$ cat config.mk
export PLATFORM = ihp-sg13g2
export DESIGN_NAME = div_nxn_seq_flat
export DESIGN_NICKNAME = d
export VERILOG_FILES = /design/src/rtl/div_nxn_seq_if.sv /design/src/rtl/div_nxn_seq.sv /design/src/flat_wrapper.sv
export SDC_FILE = /design/constraint.sdc
export NUM_CORES = 1
export LEC_CHECK = 0
export BUFFER_PORTS_ARGS = -buffer_cell sg13g2_buf_2
export CAP_MARGIN = 20
export CORE_MARGIN = 25
export CORE_UTILIZATION = 60
export CTS_BUF_LIST = sg13g2_buf_4
export CTS_CLUSTER_DIAMETER = 60
export DETAILED_ROUTE_END_ITERATION = 8
export PLACE_DENSITY = 0.81
export SLEW_MARGIN = 30
export SYNTH_ARGS = -nofsm -noshare
export SYNTH_HDL_FRONTEND = slang
export SYNTH_SLANG_ARGS = --single-unit
$ cat constraint.sdc
create_clock -name clk -period 1.55 [get_ports clk]
set_input_delay 0.0775 -clock clk [delete_from_list [all_inputs] [get_ports clk]]
set_output_delay 0.0775 -clock clk [all_outputs]
set_load 0.01 [all_outputs]
$ cat src/rtl/div_nxn_seq_if.sv
// rtl/div_nxn_seq_if.sv - request/result bundle for the sequential NxN divider
interface div_nxn_seq_if #(
    parameter int N = 4
);
    logic         start;
    logic [N-1:0] a;
    logic [N-1:0] b;
    logic         busy;
    logic         done;
    logic [N-1:0] q;
    logic [N-1:0] r;
    logic         dbz;

    // Requester drives operands and start, observes status and results
    modport master (
        output start, a, b,
        input  busy, done, q, r, dbz
    );

    // Divider consumes operands and start, drives status and results
    modport slave (
        input  start, a, b,
        output busy, done, q, r, dbz
    );
endinterface

$ cat src/rtl/div_nxn_seq.sv
// rtl/div_nxn_seq.sv - sequential unsigned NxN restoring divider, one quotient bit per clock
module div_nxn_seq #(
    parameter int N = 4
) (
    input  logic         clk,
    input  logic         rst_n,
    div_nxn_seq_if.slave bus
);
    // Counter is one bit wider than needed so N-1 always fits
    localparam int CW = $clog2(N) + 1;

    typedef enum logic [1:0] {
        IDLE = 2'd0,
        RUN  = 2'd1,
        DONE = 2'd2
    } state_t;

    state_t        r_state;
    state_t        w_state_next;

    logic [N-1:0]  r_dvd;
    logic [N-1:0]  r_dvs;
    logic [N:0]    r_rem;
    logic [N-1:0]  r_quot;
    logic [CW-1:0] r_cnt;
    logic [N-1:0]  r_q;
    logic [N-1:0]  r_r;
    logic          r_dbz;

    logic          w_accept;
    logic          w_div_zero;
    logic [N:0]    w_rem_shift;
    logic          w_ge;
    logic [N:0]    w_rem_next;
    logic [N:0]    w_quot_shift;
    logic [N-1:0]  w_quot_next;
    logic          w_last;

    // A new request is only taken when not iterating
    assign w_accept   = bus.start && ((r_state == IDLE) || (r_state == DONE));
    assign w_div_zero = (bus.b == '0);

    // One restoring step: shift next dividend bit into the N+1 bit remainder, trial subtract
    assign w_rem_shift  = {r_rem[N-1:0], r_dvd[N-1]};
    assign w_ge         = (w_rem_shift >= {1'b0, r_dvs});
    assign w_rem_next   = w_ge ? (w_rem_shift - {1'b0, r_dvs}) : w_rem_shift;
    assign w_quot_shift = {r_quot, w_ge};
    assign w_quot_next  = w_quot_shift[N-1:0];
    assign w_last       = (r_cnt == CW'(N - 1));

    // State register
    always_ff @(posedge clk or negedge rst_n) begin
        if (!rst_n) begin
            r_state <= IDLE;
        end else begin
            r_state <= w_state_next;
        end
    end

    // Next-state: zero divisor short-circuits straight to DONE
    always_comb begin
        w_state_next = r_state;
        case (r_state)
            IDLE: begin
                if (bus.start) begin
                    w_state_next = w_div_zero ? DONE : RUN;
                end
            end
            RUN: begin
                if (w_last) begin
                    w_state_next = DONE;
                end
            end
            DONE: begin
                if (bus.start) begin
                    w_state_next = w_div_zero ? DONE : RUN;
                end else begin
                    w_state_next = IDLE;
                end
            end
            default: w_state_next = IDLE;
        endcase
    end

    // Operand capture, iteration datapath and result registers
    always_ff @(posedge clk or negedge rst_n) begin
        if (!rst_n) begin
            r_dvd  <= '0;
            r_dvs  <= '0;
            r_rem  <= '0;
            r_quot <= '0;
            r_cnt  <= '0;
            r_q    <= '0;
            r_r    <= '0;
            r_dbz  <= 1'b0;
        end else if (w_accept) begin
            r_dvd  <= bus.a;
            r_dvs  <= bus.b;
            r_rem  <= '0;
            r_quot <= '0;
            r_cnt  <= '0;
            if (w_div_zero) begin
                r_q   <= '1;
                r_r   <= bus.a;
                r_dbz <= 1'b1;
            end
        end else if (r_state == RUN) begin
            r_dvd  <= {r_dvd[N-2:0], 1'b0};
            r_rem  <= w_rem_next;
            r_quot <= w_quot_next;
            r_cnt  <= r_cnt + CW'(1);
            // Final step publishes directly; remainder is < divisor so the top bit is zero
            if (w_last) begin
                r_q   <= w_quot_next;
                r_r   <= w_rem_next[N-1:0];
                r_dbz <= 1'b0;
            end
        end
    end

    assign bus.busy = (r_state == RUN);
    assign bus.done = (r_state == DONE);
    assign bus.q    = r_q;
    assign bus.r    = r_r;
    assign bus.dbz  = r_dbz;

endmodule

$ cat src/flat_wrapper.sv
// flat-port wrapper written by rule: the top's interface ports become plain ports
module div_nxn_seq_flat 
#(
    parameter int N = 4
)
  (clk, rst_n, bus_start, bus_a, bus_b, bus_busy, bus_done, bus_q, bus_r, bus_dbz);
  div_nxn_seq_if #(.N(N)) bus_i ();
  input  logic clk;
  input  logic rst_n;
  input wire logic [$bits(bus_i.start)-1:0] bus_start;
  input wire logic [$bits(bus_i.a)-1:0] bus_a;
  input wire logic [$bits(bus_i.b)-1:0] bus_b;
  output wire logic [$bits(bus_i.busy)-1:0] bus_busy;
  output wire logic [$bits(bus_i.done)-1:0] bus_done;
  output wire logic [$bits(bus_i.q)-1:0] bus_q;
  output wire logic [$bits(bus_i.r)-1:0] bus_r;
  output wire logic [$bits(bus_i.dbz)-1:0] bus_dbz;
  assign bus_i.start = bus_start;
  assign bus_i.a = bus_a;
  assign bus_i.b = bus_b;
  assign bus_busy = bus_i.busy;
  assign bus_done = bus_i.done;
  assign bus_q = bus_i.q;
  assign bus_r = bus_i.r;
  assign bus_dbz = bus_i.dbz;
  div_nxn_seq #(.N(N)) u_core (.clk(clk), .rst_n(rst_n), .bus(bus_i));
endmodule
* After elaboration in Yosys (flattened, before gate mapping)
Cells that the tools add are included.
Word-level totals: input bits 11, word-level logic and storage cells 52, flip-flop bits (word level) 29
Cells by class: reduce and logical (&&, ||, !) cells 8, equal/unequal tests 6, multiplexer cells 26, magnitude comparators 1, $add $sub $neg 2
Operators with widths (count):
- two-way mux 4 bit | 13
- two-way mux 3 bit | 4
- two-way mux 2 bit | 4
- one-hot mux 2 bit (3 select lines) | 1
- >= comparator 5 x 4 -> 1 bit | 1
- zero test 4 bit | 1
- two-way mux 1 bit | 4
- != test 2 bit, second input constant | 2
- nonzero test 2 bit | 2
- subtractor 4 bit | 1
- adder 3 x 1 -> 3 bit, second input constant | 1
- == test 3 x 2 -> 1 bit, second input constant | 1
- AND reduction 3 bit | 1
- == test 2 x 1 -> 1 bit, second input constant | 1
- == test 2 bit, second input constant | 1
- zero test 2 bit | 1
- != test 2 x 1 -> 1 bit, second input constant | 1
- AND reduction 2 bit | 1
- logical AND 1 bit | 1
- logical OR 1 bit | 1

* Depth between registers and ports, before layout
Gate-level depths: netlist (run 1).
depth in word-level cells 5, gate-level depth with buffers 7, gate-level depth less buffers 6

* Worst setup path after synthesis (run 1)
No wires, ideal clock.
kind reg-to-reg, from reg u_core.r_state[1], to reg u_core.r_r[0], in the netlist u_core.bus.r[0], data required time 1.428 ns, buffers on the path 1, arrival time 0.905 ns, clock period less this slack 1.028 ns, cell stages (with the launch flop) 8, path slack 0.522 ns, cell sequence dfrbpq_1 nand2b_2 nor3_2 nor2_2 inv_4 buf_8 nand3_1 nand4_1
On the way: word-level cells in the longest chain between the ends 5, elaborated cells on any way between the ends 10, those cells by class eq/ne (3); mux (1); reduce/logical (6)
Ends and longest elaborated chain:
- start, declared | line div_nxn_seq.sv:18 | state_t r_state;
- start signal, assigned | line div_nxn_seq.sv:56 | r_state <= w_state_next;
- == test 2 bit / zero test 2 bit (equally long branches) | line div_nxn_seq.sv:40 | assign w_accept = bus.start && ((r_state == IDLE) || (r_state == DONE));
- logical OR 1 bit | line div_nxn_seq.sv:40
- logical AND 1 bit | line div_nxn_seq.sv:40
- != test 2 bit (no line) / nonzero test 2 bit (equally long branches)
- AND reduction 3 bit (no line)
- end signal, assigned | line div_nxn_seq.sv:104 | r_r <= bus.a;
- end signal, assigned | line div_nxn_seq.sv:115 | r_r <= w_rem_next[N-1:0];
- end, declared | line div_nxn_seq.sv:27 | logic [N-1:0] r_r;
Several ways; a longest one is shown, not always the timed one. A chain may end at the register's enable or synchronous reset.

* Final worst setup path (run 1)
from reg u_core.r_dvd[3], to reg u_core.r_r[0], in the netlist u_core.bus.r[0]
On the way: word-level cells in the longest chain between the ends 5, elaborated cells on any way between the ends 6, those cells by class add/sub (1); order compare (1); mux (4)
Ends and longest elaborated chain:
- start, declared | line div_nxn_seq.sv:21 | logic [N-1:0] r_dvd;
- start signal, assigned | line div_nxn_seq.sv:97 | r_dvd <= bus.a;
- start signal, assigned | line div_nxn_seq.sv:108 | r_dvd <= {r_dvd[N-2:0], 1'b0};
- subtractor 4 bit / >= comparator 5 x 4 -> 1 bit (equally long branches) | line div_nxn_seq.sv:46, div_nxn_seq.sv:45
- two-way mux 4 bit * | line div_nxn_seq.sv:46 | assign w_rem_next = w_ge ? (w_rem_shift - {1'b0, r_dvs}) : w_rem_shift;
- two-way mux 4 bit * | line div_nxn_seq.sv:113 | if (w_last) begin
- two-way mux 4 bit * | line div_nxn_seq.sv:107 | end else if (r_state == RUN) begin
- two-way mux 4 bit * | line div_nxn_seq.sv:96 | end else if (w_accept) begin
Mark *: on every way between the ends. The rest lies on a longest branch, timed or not. The select of a mux whose other input is x is not followed.

==> results of run 1 <==
## final timing paths
check	to	slack (ns)	cells past startpoint
setup reg to reg	u_core.bus.r[0]	0.30	6
hold reg to reg	u_core.bus.q[2]	0.30	2
min in group asynchronous	u_core.r_dvd[3]	0.09	1
max in group asynchronous	u_core.r_rem[1]	0.99	3
hold / removal	u_core.r_dvs[2]	0.03	3
setup / recovery	u_core.bus.r[0]	0.30	6
## cell usage in the layout (no fill, tap or decap), types with 2 or more instances in the layout
cell type	instances
a21oi_1	7
a221oi_1	3
a21o_1	6
buf_1	13
buf_2	21
nor3_1	2
nor2b_1	9
nor4_1	2
o21ai_1	19
a22oi_1	9
nand2b_1	6
nor2_1	15
nand3_1	7
and2_1	3
buf_4	9
inv_1	16
mux2_1	4
nand4_1	6
xnor2_1	3
dfrbpq_1	29
nand2_1	14
## logic make-up (layout without fill, tap and decap cells)
| logic type | Yosys count | after routing | share of synthesized area, % |
|---|---|---|---|
| flip-flops | 29 | 29 | 51.69 |
| XOR/XNOR | 4 | 4 | 2.112 |
| AO/OA/AOI/OAI | 44 | 44 | 16.49 |
| multiplexers | 4 | 4 | 2.641 |
| buffers and inverters | 19 | 60 | 4.951 |
| AND/OR/NAND/NOR | 69 | 69 | 22.11 |
## area by class of cell
| cell class | instances | area (sq um) |
|---|---|---|
| repair buffers | 34 | 284.9 |
| fillers | 208 | 1192 |
| inverters | 14 | 81.65 |
| clock inverters | 3 | 16.33 |
| clock buffers | 9 | 130.6 |
| multi-input cells | 121 | 1192 |
| flip-flops and latches | 29 | 1421 |
## layer usage
layer | track usage, % | share of wire, % | routed length, um
Metal2 | 16.13 | 55 | 3042
Metal3 | 8.282 | 40 | 2210
Metal4 | 0.1684 | 5.2 | 287
Metal5 | 0 | 0.018 | 1
## flip-flops by register name (all words and copies together), names as in the netlist
signal,flops
u_core.bus.dbz,1
u_core.bus.q,4
u_core.bus.r,4
u_core.r_cnt,3
u_core.r_dvd,4
u_core.r_dvs,4
u_core.r_quot,3
u_core.r_rem,4
u_core.r_state,2
## where the power goes
part	switching, uW	internal [uW]	total (uW)
registers	194	1500	1700
clock network	181	218	399
logic	679	478	1160
## cells in the mapped netlist
library cell	count
dfrbpq_1	29
o21ai_1	19
nor2_1	15
nand2_1	14
inv_1	13
a22oi_1	9
nor2b_1	9
a21oi_1	7
nand3_1	7
a21o_1	6
nand2b_1	6
nand4_1	6
mux2_1	4
a221oi_1	3
and2_1	3
buf_1	3
xnor2_1	3
nor3_1	2
nor4_1	2
and4_1	1
buf_2	1
buf_8	1
inv_4	1
nand2b_2	1
nor2_2	1
nor3_2	1
or2_1	1
xor2_1	1
## worst reg2reg max path: stages (launching register included)
cell and delay (ns):
dfrbpq_1 0.26, nand2b_1 0.12, a21oi_1 0.17, o21ai_1 0.16, buf_1 0.19, a21o_1 0.15, nand4_1 0.09
## per-stage QoR
| stage | cells | hold WS, ns | power, uW | worst slack [ns] |
|---|---|---|---|---|
| floorplan | 169 | 0.1731 | 2457 | 0.5223 |
| global placement | 198 | 0.2514 | 2774 | 0.3647 |
| detailed placement | 198 | 0.2536 | 2833 | 0.3258 |
| CTS | 210 | 0.02254 | 3246 | 0.2998 |
| global route | 210 | 0.01069 | 3467 | 0.1773 |
| finish | 210 | 0.03403 | 3252 | 0.2952 |
==> impl_results.md, run 1 <==
- Status: complete, no violations
- Tap cells: 0
- CP Max Fanout: 8
- Longest Clk Path Bufs: 2
- Max_cap viols: 0
- Finished Core Util: 72.40%
- Register bit total from synthesis: 29
- Vias per cell: 6.595
- Worst vdd ir: 0.008121 V
- DR pass1 iterations: 4
- Row count: 17
- Period utilisation layout: 80.96%
- Warnings, synthesis: 1
- Max-fanout violation count: 0
- Root Buffer: buf_4
- DIE AREA: 13850 sq um
- Syn Nets: 180
- Initial drt markers: 156
- Worst path slowest cell: dfrbpq_1
- Routability congestion estimate: 0.4673
- Layout Skew: 0.005003 ns
- Antenna violations before repair: 0
- Htree depth: 3
- Vias in the first global route: 1349
- CTS tree: done
- Final Hold Viols: 0
- Setup TNS Final: 0 ns
- Cell count after synthesis: 169
- Core area: 4318 sq um
- Buf/Inv on CP: 1
- Worst Hold Class: in2reg
- Worst setup path category: reg2reg
- Dpl hpwl: 4254 um
- Hold Path Origin: bus_b[2]
- Post-DRT Antenna Nets: 0
- Share of layout cells above drive strength 1: 16.19%
- Worst Tran Pin Value: 0.3043 ns
- Clock sinks: 29
- R2R Path Start: u_core.r_dvd[3]
- Die width: 117.7 um
- Routed len/inst: 26.39 um
- Area leader, netlist: dfrbpq_1
- Max transition margin: 87.86%
- Placed cell areas: 2979 sq um
- Max Freq: 796.9 MHz
- Yosys top cell area share: 51.69%
- Fin area: 3126 sq um
- Power Density: 1040 nW/um^2
- Critical path launch point: u_core.r_dvd[3]
- Worst EP arrival: 1.34 ns
- Mapped Area: 2749 sq um
- Postcts setup bufs: 0
- Final wirelength: 5541 um
- CTS Buf Count: 9
- Clk slew on worst S/H paths: 0.04 ns
- Fin crit period: 1.255 ns
- CP required: 1.64 ns
- Cell variety after synth: 28
- Max-slew violation count: 0
- Startpoint types: flop
- Io pins: 22
- Gr ovfl total: 0
- Synth top area cells: dfrbpq_1 52%, o21ai_1 6.3%, nor2_1 4.0%
- Clock latency on the worst-skew pair: 0.22 ns
- Number of remaining DRC errors: 0
- Initial core utilization: 63.66%
- RSZ-0062 raised after global routing: false
- Slowest stage delay, CP: 0.26 ns
- DR vias: 1385
- Layout area overhead: 13.73%
- First-pass GRT wire length: 8877 um
- Synthesized area per cell: 16.27 sq um
- Die extent in y: 117.7 um
- Port buffer count: 21
- Worst path top cell family by delay: compound AO/OA/AOI/OAI gates
- Net count reported at finish: 220
- Worst-path cell chain: nand2b_1 -> a21oi_1 -> o21ai_1 -> buf_1 -> a21o_1 -> nand4_1
- Largest net degree at the start of global routing: 9
- Diode count: 0
- Sequential-to-total area share from yosys stat: 51.69%
- Leak Pwr: 0.09157 uW
- Hold_buf cts: 0
- Gr usage total: 5.904%
- Post-CTS Resized: 0
- Crit path capture type: flop
- Final setup fails: 0
(Power assumes the default switching activity.)
==> inputs of run 2 (changes only) <==
CORE_UTILIZATION = 53   (was 60)
PLACE_DENSITY = 0.75   (was 0.81)
clock period = 1.15 ns   (was 1.55 ns; I/O delays follow)
==> run 2 against run 1 <==
Critical path depth is the same. Sequential cell count unchanged. Core utilization fell by 4.7 points. Total power rose by 39%. Wire length down 0.85%. Cell count is 7.1% higher. Die area increased by 7.5%. First-iteration DRC count down 16%. Cell area increased by 5.3%. Non-clock buffer count up 15. Register-to-register slack worse by 0.23 ns. Sequential share of layout area fell by 2.0 points.
==> impl_results.md, run 2 (synthesized netlist as in run 1, its figures left out) <==
- Status: complete, no violations
- Die width: 122.0 um (+3.7%)
- Max Freq: 922.0 MHz (+16%)
- Number of remaining DRC errors: 0 (unchanged)
- Initial drt markers: 131 (-16%)
- Htree depth: 3 (unchanged)
- Layout Skew: 0.003413 ns (-0.001590 ns)
- Max-fanout violation count: 0 (unchanged)
- Io pins: 22 (unchanged)
- Placed cell areas: 3019 sq um (+1.3%)
- Worst vdd ir: 0.01204 V (+48%)
- Row count: 18 (+1)
- Vias per cell: 6.333 (-4.0%)
- Startpoint types: flop
- Crit path capture type: flop
- Hold Path Origin: bus_a[1]
- Clock sinks: 29 (unchanged)
- Clk slew on worst S/H paths: 0.04 ns (about the same)
- Final Hold Viols: 0 (unchanged)
- Leak Pwr: 0.1163 uW (+27%)
- DIE AREA: 14890 sq um (+7.5%)
- Max transition margin: 88.82% (+0.96 points)
- Final setup fails: 0 (unchanged)
- Max-slew violation count: 0 (unchanged)
- Grt Metal3 use: 8.055% (-0.23 points)
- Longest Clk Path Bufs: 2 (unchanged)
- Layout area overhead: 19.80%
- Initial core utilization: 56.49% (-7.2 points)
- Final wirelength: 5494 um (-0.85%)
- Worst Hold Class: in2reg
- Period utilisation layout: 94.31% (+13 points)
- Clock latency on the worst-skew pair: 0.22 ns (about the same)
- Metal3 routed WL: 2308 um (+4.4%)
- DR pass1 iterations: 4 (unchanged)
- Dpl hpwl: 4150 um (-2.4%)
- Total design power: 4516 uW (+39%)
- Fin area: 3293 sq um (+5.3%)
- CTS Buf Count: 9 (unchanged)
- Port buffer count: 21 (unchanged)
- Die extent in y: 122.0 um (+3.7%)
- Largest net degree at the start of global routing: 9 (unchanged)
- Reg2reg end: u_core.bus.r[0]
- Metal2 wire length: 2970 um (-2.4%)
- Fin crit period: 1.085 ns (-0.1703 ns)
- Routed len/inst: 24.42 um (-7.5%)
- Commonest non-fill, non-tap cells in the layout: 25 x buf_2, 24 x dfrbpq_1, 22 x buf_1
- Gr usage total: 5.615% (-0.29 points)
- Commonest non-fill, non-tap cell in the layout: buf_2
- Grt peak-use layer: Metal2
- Share of layout cells above drive strength 1: 21.33% (+5.1 points)
- DR vias: 1425 (+2.9%)
- # placed instances: 203 (+2.5%)
- Reg2reg path depth: 6 (unchanged)
- GR Layer Usage Metal2: 15.20% (-0.93 points)
- Hold EP: u_core.r_dvd[1]
- Antenna violations before repair: 0 (unchanged)
- Tap cells: 0 (unchanged)
- Hold depth: 3 (unchanged)
- R2R Path Start: u_core.r_rem[1]
- CTS tree: done
- Worst EP arrival: 1.17 ns (-0.17 ns)
- Root Buffer: buf_4
- First-pass GRT wire length: 8812 um (-0.73%)
- Worst setup path category: reg2reg
- Post-DRT Antenna Nets: 0 (unchanged)
- Fin cells: 225 (+7.1%)
- Metal4 Track Usage GR: 0.09699% (-0.071 points)
- Diode count: 0 (unchanged)
- Metal4 Routed Length: 215 um (-25%)
- CP required: 1.24 ns (-0.40 ns)
- Max_cap viols: 0 (unchanged)
- Gr ovfl total: 0 (unchanged)
- Vias in the first global route: 1369 (+1.5%)
- CP Max Fanout: 8 (unchanged)
- R2R Setup Slk: 0.07 ns (-0.23 ns)
- Core area: 4866 sq um (+13%)
- Power Density: 1371 nW/um^2 (+32%)
- Net count reported at finish: 235 (+6.8%)
- Worst Tran Pin Value: 0.2803 ns (-0.02401 ns)
- Routability congestion estimate: 0.4799 (+2.7%)
## run 2: cell types whose count changed in the layout (fill, tap and decap cells not counted), sizes merged
cell         before  now
buf              43   56
dlygate4sd3       0    2
## run 2: power breakdown
| group | internal (uW) | switching (uW) |
|---|---|---|
| combinational | 754 | 953 |
| clock | 293 | 238 |
| sequential | 2040 | 237 |
## run 2: worst max-delay path by stage
stage / from / endpoint / slack (ns)
after floorplan: u_core.r_state[1] / u_core.bus.r[0] / 0.12
after global placement: u_core.r_dvs[1] / u_core.bus.r[2] / 0.03
after detailed placement: u_core.r_rem[0] / u_core.bus.r[2] / -0.01
after CTS: u_core.r_dvs[1] / u_core.bus.r[2] / 0.03
after global routing: u_core.r_rem[1] / u_core.r_rem[1] / -0.005
final: u_core.r_rem[1] / u_core.bus.r[0] / 0.07
## run 2: area by class of cell
type	count	area [sq um]
multi-input combinational	121	1216
inverter	14	81.65
sequential	29	1430
fill	252	1573
clock inverter	3	16.33
clock buffer	9	130.6
timing repair buffer	49	419.1
## run 2: layer usage
| layer | vias up | part of all wire, % |
|---|---|---|
| Metal1 | 725 | - |
| Metal2 | 655 | 54 |
| Metal3 | 45 | 42 |
| Metal4 | 0 | 3.9 |
| Metal5 | - | 0 |
## run 2: metrics by stage
stage | setup WS, ns | hold WS [ns] | utilization, % | setup TNS (ns)
after global placement | 0.02936 | 0.2278 | 62.04 | 0
after detailed placement | -0.01094 | 0.2309 | 62.04 | -0.01094
after CTS | 0.03315 | 0.003007 | 65.51 | 0
final | 0.06542 | 0.01455 | 67.67 | 0
after global routing | -0.005026 | 0.004734 | 67.67 | -0.005026
after floorplan | 0.1223 | 0.1531 | - | 0
## run 2: what timing repair did
action	in CTS	in global routing
resized for setup	1	10
hold endpoints to repair	1	1
setup buffers	0	8
hold buffers	1	1
pin swaps	0	5
setup endpoints to repair	2	12
## run 2: critical path, cell delays in order, from the launching register on
cell      delay (ns)
dfrbpq_1        0.24
nor2b_1         0.19
nor3_1          0.08
o21ai_1         0.07
buf_2           0.16
a21o_1          0.12
nand4_1         0.09
==> inputs of run 3 (changes only) <==
CORE_UTILIZATION = 51   (was 53)
CTS_BUF_LIST = unset   (was sg13g2_buf_4)
PLACE_DENSITY = 0.73   (was 0.75)
==> run 3 against run 2 <==
Clock power grew 2%. Largest power group unchanged. Cell area shrank 1.9%. Hold slack gained 0.00081 ns. Total power shrank 0.34%. Clock skew grew 0.0023 ns. Wire length shrank 0.24%. Register-to-register slack is essentially flat.
==> impl_results.md, run 3 (synthesized netlist as in run 1, its figures left out) <==
- DR vias: 1384 (-2.9%)
- First-pass GRT wire length: 8697 um (-1.3%)
- Tap cells: 0 (unchanged)
- Grt peak-use layer: Metal2
- Max_cap viols: 0 (unchanged)
- RSZ-0062 raised after global routing: false
- Largest net degree at the start of global routing: 9 (unchanged)
- Grt Metal3 use: 8.333% (+0.28 points)
- Final Hold Viols: 0 (unchanged)
- Commonest non-fill, non-tap cells in the layout: 28 x dfrbpq_1, 24 x buf_2, 19 x o21ai_1, 19 x buf_1, 16 x inv_1
- Row count: 19 (+1)
- Worst Hold Class: in2reg
- Buf/Inv on CP: 1 (unchanged)
- Post-DRT Antenna Nets: 0 (unchanged)
- Core area: 5240 sq um (+7.7%)
- CTS Buf Count: 9 (unchanged)
- Worst path top cell family by delay: compound AO/OA/AOI/OAI gates
- Clock sinks: 29 (unchanged)
- Worst vdd ir: 0.01282 V (+6.5%)
- Max Freq: 926.4 MHz (+0.47%)
- Startpoint types: flop
- Final hold slack: 0.01536 ns (+0.0008050 ns)
- Clock latency on the worst-skew pair: 0.22 ns (about the same)
- Gr ovfl total: 0 (unchanged)
- Power Density: 1393 nW/um^2 (+1.6%)
- Net count reported at finish: 229 (-2.6%)
- Die width: 123.4 um (+1.1%)
- DIE AREA: 15230 sq um (+2.3%)
- Commonest non-fill, non-tap cell in the layout: dfrbpq_1
- Max-fanout violation count: 0 (unchanged)
- Number of remaining DRC errors: 0 (unchanged)
- Routability congestion estimate: 0.4705 (-2.0%)
- Port buffer count: 21 (unchanged)
- Io pins: 22 (unchanged)
- CP required: 1.23 ns (about the same)
- Crit path capture type: flop
- Final setup fails: 0 (unchanged)
- Layout Skew: 0.005691 ns (+0.002278 ns)
- Htree depth: 3 (unchanged)
- Slowest stage delay, CP: 0.21 ns (-0.03 ns)
- Hold_buf cts: 0 (-1)
- Die extent in y: 123.4 um (+1.1%)
- Worst setup path category: reg2reg
- Initial core utilization: 52.46% (-4.0 points)
- Initial drt markers: 79 (-40%)
- Max transition margin: 87.65% (-1.2 points)
- Share of layout cells above drive strength 1: 20.55% (-0.79 points)
- Period utilisation layout: 93.87% (-0.44 points)
- Metal4 Track Usage GR: 0.1196% (+0.023 points)
- Longest Clk Path Bufs: 2 (unchanged)
- Vias in the first global route: 1401 (+2.3%)
- Root Buffer: buf_4
- Worst EP arrival: 1.16 ns (about the same)
- Routed len/inst: 25.03 um (+2.5%)
- Dpl hpwl: 4267 um (+2.8%)
- Leak Pwr: 0.1402 uW (+21%)
- CTS tree: done
- CP Max Fanout: 8 (unchanged)
- Status: complete, no violations
- Worst path slowest cell: dfrbpq_1
- GR Layer Usage Metal2: 12.47% (-2.7 points)
- DR pass1 iterations: 4 (unchanged)
- Antenna violations before repair: 0 (unchanged)
- Vias per cell: 6.320 (-0.22%)
- Max-slew violation count: 0 (unchanged)
- Diode count: 0 (unchanged)
- Gr usage total: 5.112% (-0.50 points)
- Worst-path cell chain: nand2b_1 -> a21oi_2 -> o21ai_1 -> buf_2 -> a21o_1 -> nand3_1
- Clk slew on worst S/H paths: 0.04 ns (about the same)
- Final wirelength: 5481 um (-0.24%)
- Worst Tran Pin Value: 0.3097 ns (+0.02939 ns)
- Finished Core Util: 61.67% (-6.0 points)
- Layout area overhead: 17.56%
- Fin crit period: 1.079 ns (-0.005095 ns)
run 3: cell types whose count changed in the layout (fill, tap and decap cells not counted):
cell           change
dfrbpq_1           +4
dfrbpq_2           -4
buf_1              -3
dlygate4sd3_1      -2
nand2b_1           +2
nand2b_2           -2
nor2b_1            -2
nor2b_2            +2
a21oi_1            -1
a21oi_2            +1
buf_2              -1
nor3_1             -1
nor3_2             +1
run 3: metal layers:
layer / wire length [um] / vias to the layer above
Metal1: - / 711
Metal2: 2801 / 623
Metal3: 2483 / 50
Metal4: 196 / 0
Metal5: 0 / -
run 3: final timing paths:
path                       cells past startpoint       startpoint         endpoint  slack [ns]
hold / removal                                 3         bus_b[3]  u_core.r_dvs[3]        0.02
setup / recovery                               6  u_core.r_dvd[3]  u_core.bus.r[1]        0.07
max in group asynchronous                      2            rst_n  u_core.r_dvs[0]        0.76
hold reg to reg                                2   u_core.bus.dbz   u_core.bus.dbz        0.30
setup reg to reg                               6  u_core.r_dvd[3]  u_core.bus.r[1]        0.07
min in group asynchronous                      1            rst_n  u_core.r_rem[0]        0.09
run 3: cell type report:
type,instances,area (sq um)
inverter,14,81.65
clock inverter,3,16.33
timing repair buffer,43,355.6
multi-input combinational,121,1225
sequential,29,1422
clock buffer,9,130.6
fill,290,2009
run 3: timing repair:
item | 4_1_cts | 5_1_grt
gates resized for setup | 1 | 8
pin swaps | 0 | 2
setup endpoints to repair | 3 | 7
setup buffers | 0 | 1
run 3: stage by stage:
step | area, sq um | power, uW | setup TNS [ns] | setup slack, ns | std cells
global route | 3231 | 4788 | 0 | 0.001117 | 219
floorplan | 2749 | 3311 | 0 | 0.1223 | 169
detailed placement | 3041 | 3877 | -0.0008272 | -0.0008272 | 206
CTS | 3190 | 4434 | 0 | 0.02372 | 218
global placement | 3041 | 3801 | 0 | 0.05012 | 206
finish | 3231 | 4501 | 0 | 0.07051 | 219
run 3: worst min-delay path, delay by kind of cell:
family / cells / cell delay [ns]
AND/OR/NAND/NOR: 1 / 0.03
AO/OA/AOI/OAI: 1 / 0.04
buffers and inverters: 1 / 0.06
run 3: power breakdown:
group          total (uW)  switching (uW)  internal (uW)
combinational        1700             956            743
clock                 541             247            293
sequential           2260             233           2030
